File: src/rtl/spi_frame_tx.sv
// SPI frame transmitter: serialises a 128-bit point/colour frame MSB first,
// preceded by a load strobe carrying one sck period.
`timescale 1ns/1ps

module spi_frame_tx #(
    parameter int CLK_DIV = 4
) (
    input  logic       clk,
    input  logic       reset,
    input  logic       start,
    input  logic [9:0] x_1,
    input  logic [9:0] y_1,
    input  logic [9:0] x_2,
    input  logic [9:0] y_2,
    input  logic [9:0] x_3,
    input  logic [9:0] y_3,
    input  logic [9:0] x_4,
    input  logic [9:0] y_4,
    input  logic [3:0] r,
    input  logic [3:0] g,
    input  logic [3:0] b,
    output logic       sck,
    output logic       sdo,
    output logic       load,
    output logic       busy,
    output logic       done
);

    typedef enum logic [1:0] {IDLE, LOAD, SHIFT, DONE} state_t;

    localparam logic [7:0] DIV_RELOAD = 8'(CLK_DIV - 1);

    state_t       state;
    state_t       state_next;
    logic [127:0] shreg;
    logic [6:0]   bit_cnt;
    logic [7:0]   div_cnt;
    logic         tick;
    logic [127:0] frame;

    assign frame = {1'b1, 35'b0, x_1, y_1, x_2, y_2, x_3, y_3, x_4, y_4, r, g, b};
    assign tick  = (div_cnt == 8'd0);

    assign load = (state == LOAD);
    assign busy = (state != IDLE);
    assign done = (state == DONE);

    // Phase ends when the divider expires while sck is high (i.e. on the falling edge)
    always_comb begin
        state_next = state;
        case (state)
            IDLE:    if (start) state_next = LOAD;
            LOAD:    if (tick && sck) state_next = SHIFT;
            SHIFT:   if (tick && sck && bit_cnt == 7'd127) state_next = DONE;
            DONE:    state_next = IDLE;
            default: state_next = IDLE;
        endcase
    end

    always_ff @(posedge clk or posedge reset) begin
        if (reset) state <= IDLE;
        else       state <= state_next;
    end

    always_ff @(posedge clk or posedge reset) begin
        if (reset) begin
            sck     <= 1'b0;
            sdo     <= 1'b0;
            shreg   <= '0;
            bit_cnt <= '0;
            div_cnt <= '0;
        end else begin
            case (state)
                IDLE: begin
                    sck <= 1'b0;
                    sdo <= 1'b0;
                    if (start) begin
                        shreg   <= frame;
                        div_cnt <= DIV_RELOAD;
                        bit_cnt <= '0;
                    end
                end
                LOAD, SHIFT: begin
                    if (tick) begin
                        div_cnt <= DIV_RELOAD;
                        sck     <= ~sck;
                        if (sck) begin
                            // Falling edge: present the next bit, or clear sdo after the last one
                            if (state == LOAD || bit_cnt != 7'd127) begin
                                sdo   <= shreg[127];
                                shreg <= {shreg[126:0], 1'b0};
                            end else begin
                                sdo <= 1'b0;
                            end
                            if (state == SHIFT) bit_cnt <= bit_cnt + 7'd1;
                        end
                    end else begin
                        div_cnt <= div_cnt - 8'd1;
                    end
                end
                DONE: begin
                    sck <= 1'b0;
                    sdo <= 1'b0;
                end
                default: begin
                    sck <= 1'b0;
                    sdo <= 1'b0;
                end
            endcase
        end
    end

endmodule

File: config.mk
export PLATFORM = ihp-sg13g2
export DESIGN_NAME = spi_frame_tx
export DESIGN_NICKNAME = d
export VERILOG_FILES = /design/src/rtl/spi_frame_tx.sv
export SDC_FILE = /design/constraint.sdc
export NUM_CORES = 1
export LEC_CHECK = 0
export BUFFER_PORTS_ARGS = -buffer_cell sg13g2_buf_2
export CAP_MARGIN = 5
export CORE_MARGIN = 20
export CORE_UTILIZATION = 48
export CTS_CLUSTER_DIAMETER = 30
export DETAILED_ROUTE_END_ITERATION = 8
export GPL_TIMING_DRIVEN = 0
export PLACE_DENSITY = 0.69
export SLEW_MARGIN = 20
export SYNTH_ARGS = -nofsm -noshare
export SYNTH_HDL_FRONTEND = slang
export SYNTH_SLANG_ARGS = --single-unit
export TNS_END_PERCENT = 50
File: constraint.sdc
create_clock -name clk -period 3.8 [get_ports clk]
set_clock_uncertainty 0.1 [all_clocks]
set_input_delay 0.57 -clock clk [delete_from_list [all_inputs] [get_ports clk]]
set_output_delay 0.57 -clock clk [all_outputs]
set_load 0.02 [all_outputs]
======== Word-level counts from Yosys, hierarchy flattened ========
Index checks and enable logic that the tools add are counted.
word-level totals
  ROM bits ................................ 0
  output and inout port bits .............. 5
  memories ................................ 0
  bits in writable memories ............... 0
  logic and storage cells ................. 58
  register bits after elaboration ......... 147
  bits in latches ......................... 0
  input bits .............................. 95
cells by class
  add/subtract/negate cells ............... 2
  divide/modulo/power cells ............... 0
  $lt $le $gt $ge ......................... 0
  reductions and logical operators ........ 14
  multipliers ............................. 0
  bitwise gates (word level) .............. 1
  eq/ne operators ......................... 12
  muxes and demuxes ....................... 23
  shift operators ......................... 0
operators by type and width
  kind                                                  number
  2-to-1 mux 128 bit                                    4
  case mux 128 bit (2 select lines)                     1
  2-to-1 mux 7 bit                                      4
  2-to-1 mux 8 bit                                      2
  case mux 8 bit (2 select lines)                       1
  case mux 7 bit (2 select lines)                       1
  inequality test 2 bit (second input constant)         6
  AND reduction 5 bit                                   2
  zero test 8 bit                                       1
  case mux 2 bit (4 select lines)                       1
  subtractor 8 x 1 -> 8 bit (second input constant)     1
  adder 7 x 1 -> 7 bit (second input constant)          1
  equality test 7 bit (second input constant)           1
  inequality test 7 bit (second input constant)         1
  2-to-1 mux 2 bit                                      3
  equality test 2 bit (second input constant)           2
  2-to-1 mux 1 bit                                      4
  case mux 1 bit (2 select lines)                       2
  AND reduction 2 bit                                   2
  nonzero test 2 bit                                    2
  OR reduction 2 bit                                    2
  AND reduction 3 bit                                   1
  equality test 2 x 1 -> 1 bit (second input constant)  1
  logical AND 1 bit                                     2
  other kinds (4)                                       4

======== Logic depth before layout (Yosys ltp) ========
Gate-level depths: netlist of the first run.
  depth after elaboration ................. 6
  gate-level depth with buffers ........... 9
  gate-level depth less buffers ........... 5

======== Least setup slack after synthesis of the first run ========
OpenSTA, ideal clock, no wires.
  kind .................................... input -> register
  start point ............................. in start
  end point ............................... reg shreg[127]
  arrival time ............................ 1.209 ns
  path buffers ............................ 3
  setup slack ............................. 2.374 ns
  library setup time ...................... 0.118 ns
  required time ........................... 3.582 ns
  stages .................................. 7
  cells stage by stage .................... inv_1 a221oi_1 o21ai_1 buf_4 buf_16 buf_16 mux2_1
between the ends
  longest elaborated chain between the ends .. 2
ends and longest elaborated chain
  what                             line  text
  start, declared                  10    input logic start,
  inequality test 2 bit (no line)  -
  AND reduction 5 bit (no line)    -
  end signal, assigned             78    shreg <= frame;
  end signal, assigned             91    shreg <= {shreg[126:0], 1'b0};
  end, declared                    35    logic [127:0] shreg;
No other way between the ends.
A chain may end at the register's enable or synchronous reset.

======== Worst setup path after layout of the first run ========
  start point ............................. reg bit_cnt[0]
  end point ............................... reg shreg[21]
between the ends
  longest elaborated chain between the ends .. 4
ends and longest elaborated chain
  what                             line  text
  start, declared                  36    logic [6:0] bit_cnt;
  start signal, assigned           95    if (state == SHIFT) bit_cnt <= bit_cnt + 7'd1;
  inequality test 7 bit            89    if (state == LOAD || bit_cnt != 7'd127) begin
  logical OR 1 bit                 89
  inequality test 2 bit (no line)  -
  AND reduction 5 bit (no line)    -
No other way between the ends.

==> results of run 1 <==
==> cells in the final DEF (no fill, tap or decap), types with 2 or more instances in the layout <==
cell type,instances
buf_8,44
inv_1,24
or4_1,3
a221oi_1,3
dfrbpq_1,147
and2_1,41
a21oi_1,6
buf_16,31
nand2b_1,4
nand3_1,11
nor4_1,2
nand4_1,4
a21o_1,6
mux2_1,152
or3_1,2
mux2_2,69
buf_1,65
nor4_2,2
o21ai_1,14
xnor2_1,2
nor2_1,10
nor3_1,4
and4_2,3
nand2_1,12
buf_2,109
==> sequential cells by signal (all words and copies together), names as in the netlist <==
name and count:
shreg 128, bit_cnt 7, div_cnt 8, state 2
sdo 1, sck 1
==> final cells by class <==
class | count | area (µm²) | area share, %
inverter | 11 | 59.88 | 0.3576
clock buffer | 49 | 1504 | 8.984
clock inverter | 13 | 70.76 | 0.4226
sequential | 147 | 7201 | 43.01
buffer | 44 | 1103 | 6.589
multi-input combinational | 356 | 5478 | 32.72
timing repair buffer | 158 | 1326 | 7.922
==> stage by stage <==
stage	setup TNS, ns	hold slack (ns)	power [mW]	setup slack (ns)
CTS	0	0.2166	3.966	1.381
floorplan	0	0.1848	2.122	0.4161
detailed placement	0	0.2084	2.157	1.269
global placement	-71.56	0.2038	2.166	-0.5122
global route	0	0.2210	4.045	1.247
finish	0	0.2128	3.948	1.414
==> per-layer routing <==
layer	vias up	routed length (µm)	GRT usage (%)
Metal4	2	223	0
Metal1	2535	-	-
Metal2	2222	12610	18.03
Metal5	-	8	0
Metal3	62	10030	11.25
==> critical path, stage by stage (launching register included) <==
cell and delay (ns):
dfrbpq_1 0.17, buf_2 0.07, buf_1 0.14, and4_2 0.22
a221oi_1 0.08, o21ai_1 0.07, buf_4 0.15, buf_16 0.08
buf_1 0.52, buf_16 0.21, buf_1 0.23, mux2_1 0.22
==> cell families (layout without fill, tap and decap cells) <==
group / after synthesis / after routing / synth area share [%]
AO/OA/AOI/OAI: 30 / 30 / 2.254
buffers and inverters: 55 / 275 / 8.402
AND/OR/NAND/NOR: 102 / 102 / 7.131
XOR/XNOR: 3 / 3 / 0.3146
flip-flops: 147 / 147 / 52.03
multiplexers: 221 / 221 / 29.87
==> worst paths after layout <==
check                      slack (ns)                      to                   start  cells past startpoint
setup / recovery                 1.41   shreg[21]$_DFFE_PP0P_  bit_cnt[0]$_DFFE_PP0P_                     11
hold / removal                   0.21  shreg[108]$_DFFE_PP0P_  shreg[108]$_DFFE_PP0P_                      1
setup reg to reg                 1.41   shreg[21]$_DFFE_PP0P_  bit_cnt[0]$_DFFE_PP0P_                     11
hold reg to reg                  0.21  shreg[108]$_DFFE_PP0P_  shreg[108]$_DFFE_PP0P_                      1
max in group asynchronous        2.57   shreg[56]$_DFFE_PP0P_                   reset                      5
min in group asynchronous        0.64  shreg[116]$_DFFE_PP0P_                   reset                      4
==> power groups by stage <==
stage               Combinational [mW]  Sequential (mW)  Clock [mW]
finish                          0.0606             2.08        1.81
global route                    0.0669             2.08        1.90
CTS                             0.0618             2.08        1.83
detailed placement              0.0612             2.10           0
global placement                0.0529             2.11           0
floorplan                       0.0145             2.11           0
==> impl_metrics.yaml, run 1 <==
worst_setup_path:
  critical_path_class: "flop to flop"
  critPathMaxFanout: 8
  crit_path_start_kind: "flop"
  crit_path_end_kind: "flop"
  critPathRequiredTime_ns: 3.95
  cp.arrival_ns: 2.54
finish:
  syn_to_final_growth_pct: 20.96
  fin_nets: 862
  drive_gt1_share_pct: 33.68
  fin_cells: 778
  final_area_um2: 16740
  fill_cells: 1333
  final_util_pct: 59.41
  n_antenna_cell: 0
pwr:
  peakVddDrop_uv: 3369
  power.share.sequential_pct: 52.6
  p_per_area_nw_per_um2: 235.8
  swShare_pct: 14.78
  power_frac_comb_pct: 1.5
  leakage_nw: 871.5
  p_int_mw: 3.364
  p_switching_uw: 583.7
  power_frac_clock_pct: 45.8
synth:
  ys_seq_area_share_pct: 52.03
  ys_dominant_reg_cell: "dfrbpq_1"
  postSynthAreaPerCell_um2: 24.81
  yosysTopAreaCell: "dfrbpq_1"
  synth_nets: 653
  synth_seq_cells: 147
  yosysMostFrequentCell: "mux2_1"
  synthTopCellsByCount: "mux2_1 (152), dfrbpq_1 (147), mux2_2 (69), and2_1 (41), buf_16 (15)"
  ys_types: 33
  syn_inst: 558
  synth_area_leaders: "dfrbpq_1 (52%), mux2_1 (20%), mux2_2 (9.9%)"
  ys_warn_count: 1
  synth_top_area_share_pct: 52.03
  syn_area_um2: 13840
drt:
  routed_wl_um: 22870
  ant_nets: 0
  vias_per_cell: 6.197
  num_vias: 4821
  firstDrtPassIters: 4
  drc: 0
  drt_iter0_drc: 153
  post_drt_wl_per_cell_um: 29.39
grt:
  grt_usage_pct: 7.134
  grt_max_degree: 17
  grt_pass1_vias: 5435
  grt_remaining_overflow: 0
  grt_antenna_before_repair: 0
  grt_pass1_wl_um: 36580
sta:
  finalSetupViolCount: 0
  worst_pin_slew_ns: 0.6912
  drv_fanout: 1
  post-route-period-util_pct: 62.79
  hold_violations: 0
  rsz0062_at_grt: "no"
  fin_crit_ns: 2.386
  final_max_slew_viol_count: 0
  fmax_ghz: 0.4191
  max_slew_margin_pct: 72.43
place:
  portBuffers: 99
  placed_area_um2: 15170
  gp_congestion: 0.5457
  hpwlAfterDp_um: 16990
  dp_cells: 716
run_status:
  outcome: "finished with violations"
  violations: "fanout limit"
cts:
  cts_buffers: 49
  clockRootBuffer: "buf_8"
  cts.sinks: 147
  cts_tree: "done"
  postCtsSetupBuffers: 0
  cts_max_path_buffers: 3
  cts_hold_buf: 0
  ctsResizeCount: 0
  clk_pin_slew_ns: 0.03
  clock_latency_ns: 0.37
  htreeDepth: 5
die:
  core_um2: 28180
  ios: 100
  start_util_pct: 49.12
  fp.dieH_um: 209.8
  nWellTaps: 0
  die-width_um: 209.8
  rows: 44
  dieArea_um2: 44020
flow_run:
  maxCapViolCount: 0
worst_hold_path:
  hp-class: "flop to flop"
Power figures use the tool's default switching activity.
==> run 2, diff against run 1 <==
==> constraint.sdc (replaced) <==
create_clock -name clk -period 2.3 [get_ports clk]
set_clock_uncertainty 0.1 [all_clocks]
set_input_delay 0.345 -clock clk [delete_from_list [all_inputs] [get_ports clk]]
set_output_delay 0.345 -clock clk [all_outputs]
set_load 0.02 [all_outputs]
==> impl_metrics.yaml, run 2 (synthesized netlist as in run 1, its figures left out) <==
worst_setup_path:
  critical_path_class: "flop to flop"
  critical-path-slowest-cell: "buf_2"
  critPathMaxFanout: 8
  path_buf_inv: 7
  cp.arrival_ns: 2.24
  regToRegSetupSlack_ns: 0.20
  crit_path_start_kind: "flop"
  path_cells: "buf_2 > buf_1 > and4_2 > a221oi_1 > o21ai_1 > buf_4 > buf_16 > buf_2 > buf_16 > buf_1 > mux2_1"
  path_delay_family: "buffers and inverters"
  crit_path_end_kind: "flop"
  critPathRequiredTime_ns: 2.45
  slowest_delay_ns: 0.30
drt:
  post_drt_wl_per_cell_um: 29.16
  ant_nets: 0
  route.metal3.wl_um: 9814
  metal2_length_um: 12470
  vias_per_cell: 6.129
  firstDrtPassIters: 4
  drc: 0
  routed_wl_um: 22630
  num_vias: 4756
  drt_iter0_drc: 137
  metal4_length_um: 319
finish:
  final_common_cell: "mux2_1"
  final_area_um2: 16730
  drive_gt1_share_pct: 34.02
  n_antenna_cell: 0
  top_regs: "shreg: 128 flops, div_cnt: 8 flops, bit_cnt: 7 flops"
  largest_reg_flops: 128
  syn_to_final_growth_pct: 20.88
  regMostFlops: "shreg"
  final_cell_mix: "mux2_1 (152), dfrbpq_1 (147), buf_2 (110), mux2_2 (69), buf_1 (62)"
  fin_nets: 860
place:
  dp_slack_ns: -0.07824
  placed_area_um2: 15160
  portBuffers: 99
  gp_congestion: 0.5474
  hpwlAfterDp_um: 17050
cts:
  clk_pin_slew_ns: 0.03
  htreeDepth: 5
  cts_max_path_buffers: 3
  cts_buffers: 49
  clock_latency_ns: 0.37
  clockRootBuffer: "buf_8"
  cts.sinks: 147
  cts_tree: "done"
  cts_hold_buf: 0
sta:
  fmax_ghz: 0.4771
  drv_fanout: 1
  finalSetupViolCount: 0
  fin_crit_ns: 2.096
  holdWs_ns: 0.06788
  hold_violations: 0
  post-route-period-util_pct: 91.13
  finalWorstSetupSlack_ns: 0.2040
  worst_pin_slew_ns: 0.4154
  max_slew_margin_pct: 83.43
  final_max_slew_viol_count: 0
  rsz0062_at_grt: "no"
pwr:
  p_per_area_nw_per_um2: 388.8
  p_total_mw: 6.505
  leakage_nw: 863.1
  peakVddDrop_uv: 4079
grt:
  grt_pass1_wl_um: 36480
  grt_remaining_overflow: 0
  grt_usage_pct: 7.095
  grt_antenna_before_repair: 0
  grt_max_degree: 17
  grt_pass1_vias: 5399
die:
  rows: 44
  ios: 100
  nWellTaps: 0
  dieArea_um2: 44020
  start_util_pct: 49.12
  core_um2: 28180
  fp.dieH_um: 209.8
  die-width_um: 209.8
flow_run:
  maxCapViolCount: 0
run_status:
  outcome: "finished with violations"
  violations: "fanout limit"
worst_hold_path:
  hp-class: "input port to flop"
==> run 2: worst paths after layout <==
check,from,to,cells after the start
setup / recovery,bit_cnt[0]$_DFFE_PP0P_,shreg[22]$_DFFE_PP0P_,11
hold / removal,start,div_cnt[7]$_DFFE_PP0P_,2
setup reg to reg,bit_cnt[0]$_DFFE_PP0P_,shreg[22]$_DFFE_PP0P_,11
hold reg to reg,shreg[87]$_DFFE_PP0P_,shreg[87]$_DFFE_PP0P_,1
max in group asynchronous,reset,shreg[86]$_DFFE_PP0P_,6
min in group asynchronous,reset,shreg[74]$_DFFE_PP0P_,4
==> run 2: layout make-up <==
cell class / instances / area, µm²
multi-input combinational: 356 / 5478
fill: 1380 / 11450
inverter: 11 / 61.69
buffer: 44 / 1103
sequential: 147 / 7201
clock buffer: 49 / 1504
timing repair buffer: 156 / 1314
clock inverter: 13 / 70.76
==> run 2: worst reg2reg max path: cells and delay by family, from the launching register on <==
family / cells / stage delay (ns)
buffers and inverters: 7 / 1.12
and+or+nand+nor: 1 / 0.23
AOI/OAI and AO/OA: 2 / 0.14
DFF: 1 / 0.17
muxes: 1 / 0.23
==> run 2: where the power goes <==
group          total (mW)  switching (mW)  internal (mW)
Sequential           3.43               0           3.43
Combinational      0.0986          0.0524         0.0460
Clock                2.97           0.895           2.08
==> run 2: per-layer routing <==
layer	vias to the layer above	GRT usage, %	share of wire, %
Metal4	3	0.02009	1.4
Metal3	43	10.90	43
Metal1	2532	-	-
Metal5	-	0	0.11
Metal2	2178	18.28	55
==> run 2: through the flow <==
step	cells	util, %	TNS, ns
finish	776	59.37	0
global route	776	59.37	0
CTS	776	59.37	0
detailed placement	714	53.78	-3.563
global placement	657	52.31	-20.01
floorplan	558	-	0
==> run 2: repair_timing <==
action,4_1_cts,5_1_grt
gates resized for setup,1,0
setup buffers,0,0
setup endpoints to repair,64,0
==> run 3, diff against run 2 <==
--- a/config.mk
+++ b/config.mk
@@ -5,10 +5,12 @@
 export SDC_FILE = /design/constraint.sdc
 export NUM_CORES = 1
 export LEC_CHECK = 0
+export ABC_AREA = 1
 export BUFFER_PORTS_ARGS = -buffer_cell sg13g2_buf_2
 export CAP_MARGIN = 5
 export CORE_MARGIN = 20
 export CORE_UTILIZATION = 48
+export CTS_BUF_LIST = sg13g2_buf_2
 export CTS_CLUSTER_DIAMETER = 30
 export DETAILED_ROUTE_END_ITERATION = 8
 export GPL_TIMING_DRIVEN = 0
==> impl_metrics.yaml, run 3 <==
die:
  rows: 45
  start_util_pct: 49.77
  die-width_um: 215.8
  fp.dieH_um: 215.8
  nWellTaps: 0
  core_um2: 29800
  dieArea_um2: 46570
  ios: 100
pwr:
  p_per_area_nw_per_um2: 270.6
  peakVddDrop_uv: 4293
  leakage_nw: 884.1
synth:
  yosysMostFrequentCell: "nand2_1"
  syn_area_um2: 14830
  yosysTopAreaCell: "dfrbpq_1"
  ys_seq_area_share_pct: 48.55
  ys_dominant_reg_cell: "dfrbpq_1"
  synthTopCellsByCount: "nand2_1 (180), dfrbpq_1 (147), nand4_1 (137), nand2_2 (101), mux2_1 (91)"
  synth_nets: 943
  ys_types: 24
  syn_inst: 848
  ys_warn_count: 1
  postSynthAreaPerCell_um2: 17.49
  synth_area_leaders: "dfrbpq_1 (49%), mux2_1 (11%), nand4_1 (10%)"
  synth_top_area_share_pct: 48.55
  synth_seq_cells: 147
sta:
  hold_violations: 0
  drv_fanout: 1
  post-route-period-util_pct: 90.53
  fin_crit_ns: 2.082
  finalSetupViolCount: 0
  rsz0062_at_grt: "no"
  fmax_ghz: 0.4802
  final_max_slew_viol_count: 0
  finalWorstSetupSlack_ns: 0.2177
  max_slew_margin_pct: 89.46
  worst_pin_slew_ns: 0.2642
grt:
  grt_max_degree: 17
  grt_antenna_before_repair: 0
  grt_usage_pct: 8.403
  grt_remaining_overflow: 0
  grt_pass1_vias: 7106
  grt_pass1_wl_um: 45710
finish:
  drive_gt1_share_pct: 26.87
  largest_reg_flops: 128
  n_antenna_cell: 0
  final_cell_mix: "nand2_1 (180), buf_2 (172), dfrbpq_1 (147), nand4_1 (137), buf_1 (132)"
  fin_nets: 1193
  final_common_cell: "nand2_1"
  regMostFlops: "shreg"
  top_regs: "shreg: 128 flops, div_cnt: 8 flops, bit_cnt: 7 flops"
  syn_to_final_growth_pct: 14.69
  fin_cells: 1109
worst_setup_path:
  cp.arrival_ns: 2.30
  crit_path_end_kind: "flop"
  critPathRequiredTime_ns: 2.51
  critical_path_class: "flop to flop"
  critPathMaxFanout: 8
  crit_path_start_kind: "flop"
drt:
  drt_iter0_drc: 263
  ant_nets: 0
  drc: 0
  post_drt_wl_per_cell_um: 25.63
  vias_per_cell: 5.961
  firstDrtPassIters: 4
  routed_wl_um: 28420
  num_vias: 6611
cts:
  postCtsSetupBuffers: 0
  clk_pin_slew_ns: 0.06
  cts_buffers: 49
  cts.sinks: 147
  clock_latency_ns: 0.44
  cts_tree: "done"
  cts_max_path_buffers: 3
  htreeDepth: 5
  clockRootBuffer: "buf_2"
run_status:
  outcome: "finished with violations"
  violations: "fanout limit"
place:
  hpwlAfterDp_um: 21430
  dp_slack_ns: -0.3021
  dp_cells: 1045
  portBuffers: 99
  gp_congestion: 0.5286
flow_run:
  maxCapViolCount: 0
worst_hold_path:
  hp-class: "input port to flop"
run 3: cell types whose count changed in the layout (fill, tap and decap cells not counted), sizes merged, moves of 38 or more:
cell	previous run	this run
nand2	12	281
nand4	4	137
mux2	221	91
buf	248	325
and2	41	3
nor2b	0	38
run 3: path summary, 6_finish.rpt:
kind / to / start / slack [ns] / cells past startpoint
worst max-delay path: shreg[87]$_DFFE_PP0P_ / bit_cnt[0]$_DFFE_PP0P_ / 0.22 / 13
worst min-delay path: shreg[57]$_DFFE_PP0P_ / y_2[5] / 0.08 / 4
worst max register to register: shreg[87]$_DFFE_PP0P_ / bit_cnt[0]$_DFFE_PP0P_ / 0.22 / 13
worst min register to register: shreg[120]$_DFFE_PP0P_ / shreg[120]$_DFFE_PP0P_ / 0.19 / 2
max in group asynchronous: shreg[104]$_DFFE_PP0P_ / reset / 1.08 / 6
min in group asynchronous: shreg[67]$_DFFE_PP0P_ / reset / 0.17 / 3
run 3: what timing repair did:
item,in CTS,in global routing
hold endpoints to repair,1,1
gates cloned,0,0
pin swaps,0,0
hold buffers,1,1
endpoints found under the setup margin,80,62
gates resized for setup,2,7
run 3: cell type report:
type                    count  area [µm²]
plain buffers              79        1134
inverters                  19       105.2
fillers                  1619       12790
clock inverters            13       70.76
flip-flops and latches    147        7201
multi-input cells         603        6394
repair buffers            199        1662
clock buffers              49       444.5
run 3: kinds of logic after synthesis:
group	share of synthesized area (%)
AO/OA/AOI/OAI	1.455
buffers and inverters	8.343
flip-flops	48.55
multiplexers	11.13
AND/OR/NAND/NOR	30.52
run 3: critical path, cell delays in order (launching register included):
cell      delay (ns)
dfrbpq_1        0.26
nand3_1         0.17
nor2b_2         0.11
nand4_1         0.18
nand2_1         0.08
nand2_1         0.10
nand3_1         0.08
buf_4           0.11
buf_16          0.08
buf_4           0.20
buf_16          0.12
buf_1           0.23
nand2_2         0.08
nand2_1         0.04
run 3: power by group:
group / internal (mW) / switching [mW]
logic: 0.0484 / 0.0542
registers: 3.42 / 0
clock network: 0.437 / 0.645
total: 3.90 / 0.700
run 3: metal layers:
metal	vias to the layer above	routed length [µm]	GRT usage (%)
Metal4	0	399	0
Metal5	-	0	0
Metal2	2971	14700	19.93
Metal1	3543	-	-
Metal3	97	13320	14.25
run 3: per-stage QoR:
stage / setup TNS [ns] / area [µm²] / hold slack (ns) / power, mW / util [%]
3_5_place_dp: -18.18 / 16440 / 0.1762 / 3.579 / 55.18
3_3_place_gp: -31.02 / 15730 / 0.1730 / 3.579 / 52.79
4_1_cts: 0 / 16980 / 0.04642 / 4.617 / 56.99
5_1_grt: 0 / 17010 / 0.02818 / 4.750 / 57.08
2_1_floorplan: 0 / 14830 / 0.1612 / 3.508 / -
6_report: 0 / 17010 / 0.08487 / 4.603 / 57.08
